<file path="src/rtl/spm_arbiter.sv">
`timescale 1ns/1ps
// spm_arbiter: shares one serial-parallel multiplier (SPM) core between two
// requesters. A job latches X/Y, clears the core for one cycle, streams Y
// LSB-first into the core for 65 cycles while collecting the serial product,
// then presents the 64-bit result until the consumer accepts it.
// Build option: define SPM_ARBITER_RR_EN for round-robin arbitration;
// left undefined, requester 0 has fixed priority.
module spm_arbiter #(
  parameter int WIDTH = 32
) (
  input  logic                 wb_clk_i,
  input  logic                 wb_rst_ni,
  input  logic [1:0]           req_valid_i,
  output logic [1:0]           req_ready_o,
  input  logic [2*WIDTH-1:0]   req_x_i,
  input  logic [2*WIDTH-1:0]   req_y_i,
  output logic                 resp_valid_o,
  input  logic                 resp_ready_i,
  output logic                 resp_id_o,
  output logic [2*WIDTH-1:0]   resp_p_o,
  output logic                 spm_rst_o,
  output logic [WIDTH-1:0]     spm_x_o,
  output logic                 spm_y_o,
  input  logic                 spm_p_i,
  output logic                 busy_o
);

  typedef enum logic [1:0] {S_IDLE, S_CLEAR, S_RUN, S_DONE} state_t;

  localparam int              CNT_W    = $clog2(2*WIDTH + 1);
  localparam int              IDX_W    = $clog2(WIDTH);
  localparam logic [CNT_W-1:0] LAST_CNT = CNT_W'(2*WIDTH);
  localparam logic [CNT_W-1:0] Y_CNT    = CNT_W'(WIDTH);

  state_t             r_state;
  state_t             w_next_state;
  logic [CNT_W-1:0]   r_cnt;
  logic [WIDTH-1:0]   r_x;
  logic [WIDTH-1:0]   r_y;
  logic [2*WIDTH-1:0] r_p;
  logic               r_id;

  logic               w_grant_idx;
  logic [1:0]         w_grant;
  logic               w_accept;
  logic [WIDTH-1:0]   w_sel_x;
  logic [WIDTH-1:0]   w_sel_y;

`ifdef SPM_ARBITER_RR_EN
  logic r_ptr;

  // Round-robin: the pointer names the preferred requester; it wins if valid.
  always_comb begin
    w_grant_idx = req_valid_i[r_ptr] ? r_ptr : ~r_ptr;
  end

  // After each accept, prefer the requester that was not just served.
  always_ff @(posedge wb_clk_i) begin
    if (!wb_rst_ni) begin
      r_ptr <= 1'b0;
    end else if (w_accept) begin
      r_ptr <= ~w_grant_idx;
    end
  end
`else
  // Fixed priority: requester 0 wins whenever it is valid.
  always_comb begin
    w_grant_idx = ~req_valid_i[0];
  end
`endif

  assign w_grant  = (|req_valid_i) ? (2'b01 << w_grant_idx) : 2'b00;
  assign w_accept = (r_state == S_IDLE) && (|req_valid_i);
  assign w_sel_x  = w_grant_idx ? req_x_i[2*WIDTH-1:WIDTH] : req_x_i[WIDTH-1:0];
  assign w_sel_y  = w_grant_idx ? req_y_i[2*WIDTH-1:WIDTH] : req_y_i[WIDTH-1:0];

  // State register; reset returns to IDLE and abandons any job in flight.
  always_ff @(posedge wb_clk_i) begin
    // NOTE: registers take non-blocking assignments so every flop samples
    // the pre-edge value of its inputs regardless of block ordering.
    if (!wb_rst_ni) begin
      r_state <= S_IDLE;
    end else begin
      r_state <= w_next_state;
    end
  end

  // Next-state logic for the IDLE -> CLEAR -> RUN -> DONE job sequence.
  always_comb begin
    // NOTE: the default assignment up front keeps every path assigned,
    // so no latch is inferred for the next state.
    w_next_state = r_state;
    case (r_state)
      S_IDLE:  if (w_accept)             w_next_state = S_CLEAR;
      S_CLEAR:                           w_next_state = S_RUN;
      S_RUN:   if (r_cnt == LAST_CNT)    w_next_state = S_DONE;
      S_DONE:  if (resp_ready_i)         w_next_state = S_IDLE;
      default:                           w_next_state = S_IDLE;
    endcase
  end

  // Per-state outputs; reset forces the core clear and blocks any grant.
  always_comb begin
    req_ready_o  = 2'b00;
    resp_valid_o = 1'b0;
    busy_o       = 1'b1;
    spm_rst_o    = 1'b0;
    spm_y_o      = 1'b0;
    case (r_state)
      S_IDLE: begin
        busy_o      = 1'b0;
        req_ready_o = w_grant;
      end
      S_CLEAR: spm_rst_o = 1'b1;
      S_RUN:   if (r_cnt < Y_CNT) spm_y_o = r_y[r_cnt[IDX_W-1:0]];
      S_DONE:  resp_valid_o = 1'b1;
      default: busy_o = 1'b1;
    endcase
    if (!wb_rst_ni) begin
      req_ready_o = 2'b00;
      spm_rst_o   = 1'b1;
    end
  end

  // Job datapath: latch operands on accept, count RUN cycles, and shift the
  // serial product in MSB-first so the first collected bit ends up at bit 0.
  // The core's output lags its input by one cycle, hence no capture at cnt 0.
  always_ff @(posedge wb_clk_i) begin
    if (!wb_rst_ni) begin
      r_cnt <= '0;
      r_x   <= '0;
      r_y   <= '0;
      r_p   <= '0;
      r_id  <= 1'b0;
    end else begin
      case (r_state)
        S_IDLE: begin
          if (w_accept) begin
            r_x  <= w_sel_x;
            r_y  <= w_sel_y;
            r_id <= w_grant_idx;
          end
        end
        S_CLEAR: r_cnt <= '0;
        S_RUN: begin
          if (r_cnt != '0) r_p <= {spm_p_i, r_p[2*WIDTH-1:1]};
          r_cnt <= r_cnt + CNT_W'(1);
        end
        default: ;
      endcase
    end
  end

  assign spm_x_o   = r_x;
  assign resp_p_o  = r_p;
  assign resp_id_o = r_id;

endmodule
</file>
<file path="config.mk">
export PLATFORM = asap7
export DESIGN_NAME = spm_arbiter
export DESIGN_NICKNAME = d
export VERILOG_FILES = /design/src/rtl/spm_arbiter.sv
export SDC_FILE = /design/constraint.sdc
export NUM_CORES = 1
export LEC_CHECK = 0
export BUFFER_PORTS_ARGS = -buffer_cell BUFx4_ASAP7_75t_R
export CORE_UTILIZATION = 51
export CORNER = BC
export DETAILED_ROUTE_END_ITERATION = 8
export PLACE_DENSITY = 0.8
export RECOVER_POWER = 25
export REMOVE_ABC_BUFFERS = 1
export SYNTH_ARGS = -nofsm -noshare
export SYNTH_HDL_FRONTEND = slang
export SYNTH_SLANG_ARGS = --single-unit
</file>
<file path="constraint.sdc">
# times in ps, capacitances in fF
create_clock -name wb_clk_i -period 570 [get_ports wb_clk_i]
set_input_delay 57 -clock wb_clk_i [delete_from_list [all_inputs] [get_ports wb_clk_i]]
set_output_delay 57 -clock wb_clk_i [all_outputs]
set_load 3 [all_outputs]
</file>
* Word-level counts from Yosys, hierarchy flattened
Cells that the tools add are included.
Word-level totals: flip-flop bits (word level) 138, latch bits 0, RAM bits 0, bits in read-only memories 0, input port bits 134, output and inout bits 103, logic and storage cells 44, memories kept 0
Cells by class: add/sub/neg operators 1, $mul 0, divide/modulo/power cells 0, order comparisons 2, equal/unequal tests 7, shifts and indexed selects 1, multiplexer cells 18, bitwise logic cells 1, reduce and logical (&&, ||, !) cells 8
Operators by type and width (number):
- 32-bit two-way mux | 2
- 7-bit one-hot mux with 2 select lines | 1
- 2-bit two-way mux | 6
- 2-bit one-hot mux with 4 select lines | 1
- 7-bit by 1-bit adder with 7-bit output, second input constant | 1
- 7-bit equality test, second input constant | 1
- 7-bit by 6-bit less-than comparator with 1-bit output, second input constant | 1
- 1-bit two-way mux | 7
- 7-bit nonzero test | 1
- 5-bit by 6-bit less-than comparator with 1-bit output, second input constant | 1
- 2-bit != test, second input constant | 3
- 1-bit binary-select mux with 5-bit select | 1
- 2-bit equality test, second input constant | 2
- 2-bit AND reduction | 2
- 3-bit AND reduction | 1
- 2-bit by 1-bit equality test with 1-bit output, second input constant | 1
- 2-bit logical NOT | 1
- 2-bit nonzero test | 1
- 2-bit OR reduction | 1
- 1-bit by 1-bit left shift with 2-bit output, first input constant | 1
- 1-bit logical AND | 1
- 1-bit inverter | 1

* Depth between registers and ports, before layout
Gate-level depths: netlist of run 1.
depth in word-level cells 5, depth in mapped cells 8

* Worst setup path after synthesis of run 1
OpenSTA, ideal clock, no wires.
kind register -> output, from reg r_cnt[1], to out spm_y_o, arrival 175.9 ps, data required time 513.0 ps, path slack 337.1 ps, cell stages (with the launch flop) 8, cell sequence DFFHQNx1 > BUFx6f > BUFx3 > INVx1 > OA211x2 > OR3x1 > AND3x1 > OA33x2
On the way: word-level cells in the longest chain between the ends 4
RTL lines:
- start, declared | RTL line 37 | logic [CNT_W-1:0] r_cnt;
- start signal, assigned | RTL line 147 | r_cnt <= r_cnt + CNT_W'(1);
- 1-bit binary-select mux with 5-bit select | RTL line 115 | S_RUN: if (r_cnt < Y_CNT) spm_y_o = r_y[r_cnt[IDX_W-1:0]];
- 1-bit two-way mux (implied by the code) | RTL line 115
- 1-bit two-way mux * | RTL line 115
- 1-bit two-way mux * | RTL line 109 | case (r_state)
- end, declared | RTL line 23 | output logic spm_y_o,
Mark *: on every way between the ends. The rest lies on a longest branch, timed or not. The select of a mux whose other input is x is not followed.

* Worst setup path after layout of run 1
from reg r_cnt[0], to out spm_y_o
The elaborated chain is that of the path after synthesis.

==> results.toml, run 1 <==
[sta]
tightest_slew_ps = 338
setup_tns_ps = 0
holdWs_ps = 21.9
slew_violations = 61
rsz0062_at_grt = "no"
final-hold-violation-count = 0
fin_skew_ps = 3.68
setup_violations = 0
relSlewSlack_pct = -5.57
min_period_over_period_pct = 65.9
min_period_ps = 375
max_clock_freq_ghz = 2.66

[logic_synthesis]
synth_ff_type = "DFFHQNx1"
yosysUniqueCellTypes = 24
syn_area_um2 = 99.1
netlist.top_cell.by_area = "DFFHQNx1"
synthDominantCellAreaShare_pct = 40.6
netlist_top_cells_area = "DFFHQNx1 (41%), OA211x2 (17%), NAND2x1 (13%)"
ys_async_sr_fraction_pct = 0
synth-seq-area-share_pct = 40.6
syn_inst = 809
syn_avg_cell_area_um2 = 0.122
synth.most_common_cell = "OA211x2"
ys_ff_latch = 138
netlist_top_cells_count = "OA211x2 (146), NAND2x1 (145), DFFHQNx1 (138)"
yosys_warnings = 1

[worst_setup_path]
cp.arrival_ps = 318
reg2reg_to = "resp_p_o[58]"
worstPathRequired_ps = 513
ff2ff_path_depth = 6
rrSetupSlack_ps = 238
cp_max_fo = 22
max_stage_delay_ps = 84
end_kind = "output pin"
crit_slowest_cell = "DFFHQNx1"
crit_chain = "INVx1 > OA211x2 > OR3x1 > AND3x1 > OA33x2 > BUFx4"
worst-setup-path-type = "flop to output pin"
critPathTopFamily = "flip-flops"
critical_path_buf_inv_count = 2
startpoint_type = "flop"
r2r_start = "r_cnt[1]"

[final_layout]
fin_util_pct = 66.5
drive_above_1_share_pct = 49.7
synthToLayoutAreaGrowth_pct = 28.2
fin_cells = 1118
antennaDiodeCount = 0
num-nets-final = 1137

[min_path]
min_from = "spm_p_i"
hold_end = "resp_p_o[63]"
hold_class = "input pin to flop"
whs_path_depth = 2

[detailed_routing]
wl_per_cell_um = 1.75
num_vias = 7277
ant_nets = 0
wl_m4_um = 313
dr.pass1.iters = 4
wl_m2_um = 757
first_iter_violations = 228
m3_length_um = 798
drc = 0
vias_per_cell = 6.51
drt_wl_total_um = 1960

[clock_network]
htree_num_levels = 4
cts_tree = "done"
clkSinkCount = 138
cts_buffers = 17
clkLatencyLatePin_ps = 61
cts.clk_slew.worst_paths_ps = 12
cts_resized = 0
cts_hold_buffers = 0
cts_root_buffer = "BUFx4"
postCtsSetupRepairBufs = 0
clk_path_buf_depth = 2

[floorplan]
chipHeight_um = 15.9
start_util_pct = 51.9
core_area_um2 = 191
die_x_um = 15.9
die_area_um2 = 254
pin_count = 237
rows = 51

[grt]
grt-ovfl-total = 0
grt_usage_pct = 9.48
grt_pass1_vias = 6931
grt_max_degree = 142
grt_pass1_wl_um = 3140

[status]
outcome = "complete, but fails checks"
violations = "max-slew violations"

[power]
sequentialPowerShare_pct = 38.1
p_per_area_nw_per_um2 = 9190
p_leak_nw = 87.7
clockPowerShare_pct = 39.8
swShare_pct = 25.3
p_sw_uw = 296
internal_power_uw = 872
pwr-share-comb_pct = 22.0
ir_worst_vdd_uv = 3090

[placed_design]
placed_cells = 1086
io_buffers = 236
globalplace.congestion = 0.552
hpwl_um = 1380

[run]
maxCapViolations = 0
-- cell families after synthesis --
| kind of cell | synth area share [%] |
|---|---|
| AOI/OAI and AO/OA | 24.9 |
| and+or+nand+nor | 22.5 |
| xor gates and xnor gates | 0.162 |
| buffers and inverters | 11.8 |
| DFF | 40.6 |
-- registers in the layout, indices dropped and copies added (netlist names) --
signal and flops:
r_y 32, spm_x_o 32, r_state 2, resp_id_o 1, r_cnt 7, resp_p_o 64
-- how the worst max path moves through the flow --
stage	startpoint	end	slack [ps]	cells after the start
finish	r_cnt[0]	spm_y_o	195	6
global route	r_cnt[0]	spm_y_o	179	6
CTS	r_cnt[0]	spm_y_o	193	6
detailed placement	r_cnt[0]	spm_y_o	260	6
global placement	r_cnt[0]	spm_y_o	262	6
floorplan	req_valid_i[1]	r_y[0]	170	2
-- power groups by stage --
stage / logic [mW] / clock network, mW / registers (mW)
floorplan: 0.197 / 0 / 0.453
global placement: 0.254 / 0 / 0.456
detailed placement: 0.255 / 0 / 0.456
CTS: 0.256 / 0.469 / 0.446
global route: 0.270 / 0.481 / 0.447
finish: 0.257 / 0.465 / 0.445
-- cell usage in the layout, fill, tap and decap left out, drive strengths merged --
master,count
AND2,77
AND3,14
AND4,3
AND5,1
AO21,73
AOI22,2
BUF,266
CKINVDC,1
DFFHQN,138
INV,127
NAND2,145
NOR2,3
OA21,7
OA211,146
OA33,1
OAI21,1
OR3,8
OR4,2
XNOR2,1
-- layout make-up --
cell class	instances	area (um2)
repair buffers	240	24.5
clock inverters	6	0.846
multi-input cells	484	47.2
well taps	102	2.97
inverters	122	5.34
clock buffers	26	5.92
flip-flops and latches	138	40.2
fillers	1056	64.1
-- per-layer routing --
| layer | track usage (%) | part of all wire (%) |
|---|---|---|
| M5 | 2.77 | 4.7 |
| M4 | 6.67 | 16 |
| M2 | 22.0 | 39 |
| M3 | 15.7 | 41 |
| M7 | 0 | 0 |
| M6 | 0 | 0 |
-- worst register-to-register path, stage by stage, from the launching register on --
cell and delay (ps):
DFFHQNx1 89, AND2x4 39, AND4x1 16, AO21x2 19
BUFx6f 26, NAND2x1 108, OA211x2 24
-- metrics by stage --
stage          power, mW  cell area (um2)  setup slack, ps
2_1_floorplan      0.650             92.7              170
6_report            1.17              127              195
3_3_place_gp       0.710              120              262
3_5_place_dp       0.711              120              260
5_1_grt             1.20              127              179
4_1_cts             1.17              127              193
Power figures use the tool's default switching activity.
==> inputs of run 2 (changes only) <==
Settings changed: ABC_AREA from default to 1, PLACE_DENSITY 0.8 to 0.79.
Clock period 570 ps to 367 ps, I/O delays scaled along.
==> results.toml, run 2 <==
[status]
outcome = "finished clean"

[final_layout]
fillers = 1105
fin_util_pct = 66.5
num-nets-final = 1173
largest_reg_flops = 64
seqCellArea_um2 = 40.2
multiInputGateArea_um2 = 49.7
synthToLayoutAreaGrowth_pct = 28.8
antennaDiodeCount = 0
drive_above_1_share_pct = 46.6
fin_cells = 1156
final_cell_mix = "BUFx4 (237), INVx1 (144), NAND2x1 (142)"
stdcell_area_um2 = 132
layout_commonest_cell = "BUFx4"

[logic_synthesis]
netlist.top_cell.by_area = "DFFHQNx1"
netlist_top_cells_area = "DFFHQNx1 (39%), OA211x2 (15%), NAND2x1 (12%)"
ys_async_sr_fraction_pct = 0
syn_avg_cell_area_um2 = 0.123
synth_ff_type = "DFFHQNx1"
netlist_top_cells_count = "INVx1 (144), NAND2x1 (142), DFFHQNx1 (138)"
synth.most_common_cell = "INVx1"
synth-seq-area-share_pct = 39.2
synthDominantCellAreaShare_pct = 39.2
ys_ff_latch = 138
yosysUniqueCellTypes = 22
syn_inst = 835
yosys_warnings = 1
syn_area_um2 = 103

[floorplan]
start_util_pct = 51.6
core_area_um2 = 199
die_x_um = 16.2
rows = 52
die_area_um2 = 262
chipHeight_um = 16.2
pin_count = 237

[clock_network]
htree_num_levels = 4
cts.clk_slew.worst_paths_ps = 14
cts_root_buffer = "BUFx4"
clk_path_buf_depth = 2
clkLatencyLatePin_ps = 65
clkSinkCount = 138
postCtsSetupRepairBufs = 0
cts_buffers = 17
cts_resized = 0
cts_hold_buffers = 0
cts_tree = "done"

[worst_setup_path]
crit_chain = "INVx1 > AO21x1 > AOI21x1 > OAI21x1 > NAND2x1 > NOR2x1 > NOR2x1 > BUFx4"
cp.arrival_ps = 287
critical_path.most_common_cell = "NOR2x1"
cp_max_fo = 12
crit_slowest_cell = "DFFHQNx1"
worstPathRequired_ps = 330
worst-setup-path-type = "flop to output pin"
critPathTopFamily = "flip-flops"
end_kind = "output pin"
max_stage_delay_ps = 77
rrSetupSlack_ps = 108
critical_path_buf_inv_count = 2
startpoint_type = "flop"

[min_path]
hold_class = "input pin to flop"

[power]
total_power_mw = 1.83
p_leak_nw = 91.1
ir_worst_vdd_uv = 4860
p_per_area_nw_per_um2 = 13800

[detailed_routing]
vias_per_cell = 6.43
first_iter_violations = 301
ant_nets = 0
dr.pass1.iters = 4
drc = 0
num_vias = 7428
drt_wl_total_um = 2100
wl_per_cell_um = 1.82

[placed_design]
globalplace.congestion = 0.551
placed_cells = 1124
dp_slack_ps = 114
place_area_um2 = 125
io_buffers = 236
hpwl_um = 1540

[sta]
layout_setup_ws_ps = 43.6
final-hold-violation-count = 0
rsz0062_at_grt = "no"
relSlewSlack_pct = 48.7
fin_skew_ps = 6.79
min_period_ps = 323
slew_violations = 0
holdWs_ps = 10.8
setup_tns_ps = 0
setup_violations = 0
tightest_slew_ps = 164
min_period_over_period_pct = 88.1
max_clock_freq_ghz = 3.09

[run]
maxCapViolations = 0

[grt]
grt-ovfl-total = 0
grt_pass1_vias = 7289
grt_pass1_wl_um = 3420
grt_usage_pct = 9.96
grt_max_degree = 92
## run 2: changes by cell type in the layout (fill, tap and decap cells not counted), moves of 11 or more
cell     previous run  this run
AO21x1             72        13
NOR2x1              3        20
OA211x2           146       131
AOI21x1             0        77
OAI21x1             1        12
INVx1             122       144
## run 2: area by class of cell
type | instances | share of cell area [%]
repair buffers | 247 | 19.4
flip-flops and latches | 138 | 30.5
well taps | 104 | 2.30
clock inverters | 11 | 1.79
clock buffers | 21 | 3.48
multi-input cells | 488 | 37.6
inverters | 147 | 4.90
## run 2: worst register-to-register path, delay by kind of cell (launching register included)
kind                   cells  stage delay (ps)
buffers and inverters      1               39
AND/OR/NAND/NOR            3               72
flip-flops                 1               74
AO/OA/AOI/OAI              2               71
## run 2: power by group
part	total (mW)	internal [mW]	switching, mW
logic	0.463	0.240	0.223
registers	0.697	0.664	0.0320
clock network	0.667	0.383	0.284
total	1.83	1.29	0.539
## run 2: cells by family (layout without fill, tap and decap cells)
logic type,count (synthesis),in the layout,share of synthesized area (%)
simple gates,248,248,21.3
compound gates,240,240,27.1
buf+inv,209,426,12.3
flops,138,138,39.2
## run 2: path summary, 6_finish.rpt
| kind | end | start | cells past startpoint |
|---|---|---|---|
| setup / recovery | spm_y_o | r_cnt[1] | 8 |
| hold / removal | resp_p_o[63] | spm_p_i | 4 |
| setup reg to reg | resp_p_o[47] | r_cnt[1] | 6 |
| hold reg to reg | resp_p_o[19] | resp_p_o[20] | 2 |
## run 2: routing by layer
layer | routed length, um | vias up | global-route usage [%]
M7 | 0 | - | 0
M6 | 0 | 0 | 0
M5 | 197 | 0 | 5.74
M4 | 240 | 175 | 6.13
M3 | 915 | 405 | 17.7
M2 | 745 | 3743 | 20.0
M1 | - | 3105 | -
==> inputs of run 3 (changes only) <==
Settings changed: CTS_BUF_LIST from default to BUFx8_ASAP7_75t_R.
==> results.toml, run 3 (same netlist as run 2, synthesis figures left out) <==
[status]
outcome = "finished clean"

[worst_setup_path]
worstPathRequired_ps = 330
critical_path.most_common_cell = "NOR2x1"
max_stage_delay_ps = 77
cp_max_fo = 12
crit_chain = "INVx1 > AO21x1 > AOI21x1 > OAI21x1 > NAND2x1 > NOR2x1 > NOR2x1 > BUFx4"
worst-setup-path-type = "flop to output pin"
startpoint_type = "flop"
critPathTopFamily = "flip-flops"
end_kind = "output pin"
critical_path_buf_inv_count = 2
cp.arrival_ps = 274
crit_slowest_cell = "DFFHQNx1"

[sta]
max_clock_freq_ghz = 3.22
fin_skew_ps = 8.85
setup_tns_ps = 0
tightest_slew_ps = 151
min_period_over_period_pct = 84.7
slew_violations = 0
setup_violations = 0
rsz0062_at_grt = "no"
min_period_ps = 311
final-hold-violation-count = 0
layout_setup_ws_ps = 56.3
relSlewSlack_pct = 53.0

[clock_network]
clkLatencyLatePin_ps = 53
cts_buffers = 17
cts_root_buffer = "BUFx8"
cts_resized = 0
cts_hold_buffers = 0
clkSinkCount = 138
cts.clk_slew.worst_paths_ps = 16
cts_tree = "done"
clk_path_buf_depth = 2
htree_num_levels = 4
postCtsSetupRepairBufs = 0

[final_layout]
final_cell_mix = "BUFx4 (236), INVx1 (144), NAND2x1 (142)"
antennaDiodeCount = 0
synthToLayoutAreaGrowth_pct = 27.6
largest_reg_flops = 64
drive_above_1_share_pct = 46.6
num-nets-final = 1173
fin_util_pct = 65.9
layout_commonest_cell = "BUFx4"

[detailed_routing]
m3_length_um = 911
wl_per_cell_um = 1.80
num_vias = 7420
first_iter_violations = 298
dr.pass1.iters = 4
drt_wl_total_um = 2090
drc = 0
wl_m2_um = 737
ant_nets = 0
wl_m4_um = 241
vias_per_cell = 6.42

[floorplan]
start_util_pct = 51.6
rows = 52
pin_count = 237
chipHeight_um = 16.2
die_x_um = 16.2
die_area_um2 = 262
core_area_um2 = 199

[min_path]
hold_class = "input pin to flop"

[power]
ir_worst_vdd_uv = 4460
p_leak_nw = 89.6
p_per_area_nw_per_um2 = 12900

[grt]
grt_usage_pct = 9.91
grt_max_degree = 92
grt_pass1_wl_um = 3400
grt-ovfl-total = 0
grt_pass1_vias = 7271

[placed_design]
io_buffers = 236
dp_slack_ps = 114
hpwl_um = 1540
globalplace.congestion = 0.551

[run]
maxCapViolations = 0
run 3: cell types whose count changed in the layout (fill, tap and decap cells not counted), moves of 2 or more:
| cell | before | now |
|---|---|---|
| BUFx8 | 0 | 18 |
| BUFx10 | 16 | 0 |
| BUFx24 | 3 | 1 |
| INVx4 | 0 | 2 |
run 3: final timing paths:
path / startpoint / to / slack [ps] / depth (start not counted)
setup reg to reg: r_cnt[1] / resp_p_o[47] / 108 / 6
hold reg to reg: resp_p_o[20] / resp_p_o[19] / 50 / 2
setup / recovery: r_cnt[1] / spm_y_o / 56 / 8
hold / removal: spm_p_i / resp_p_o[63] / 22 / 4
run 3: area by class of cell:
| class | instances | area, um2 |
|---|---|---|
| fill | 1113 | 67.7 |
| multi-input combinational | 488 | 49.7 |
| tap | 104 | 3.03 |
| inverter | 147 | 6.47 |
| sequential | 138 | 40.2 |
| clock buffer | 18 | 3.15 |
| clock inverter | 14 | 2.60 |
| timing repair buffer | 247 | 25.7 |
run 3: per-stage QoR:
stage	std cells	hold slack (ps)	instance area, um2	power (mW)
after floorplan	773	36.7	96.4	1.08
after global placement	1124	51.0	125	1.18
after detailed placement	1124	51.0	125	1.18
after CTS	1156	23.8	131	1.69
after global routing	1156	19.6	131	1.73
final	1156	21.7	131	1.68
run 3: power by group:
group          internal, mW  switching [mW]
logic                 0.240           0.222
registers             0.664          0.0319
clock network         0.254           0.272
run 3: worst reg2reg max path: cells and delay by family (launching register included):
| family | cells | stage delay [ps] |
|---|---|---|
| AND/OR/NAND/NOR | 3 | 71 |
| flip-flops | 1 | 74 |
| buffers and inverters | 1 | 39 |
| AO/OA/AOI/OAI | 2 | 71 |
run 3: metal layers:
layer	share of wire (%)	vias up	track usage (%)
M1	-	3105	-
M7	0	-	0
M6	0	0	0
M5	9.4	0	5.55
M2	35	3753	19.9
M3	44	392	17.6
M4	12	170	6.31
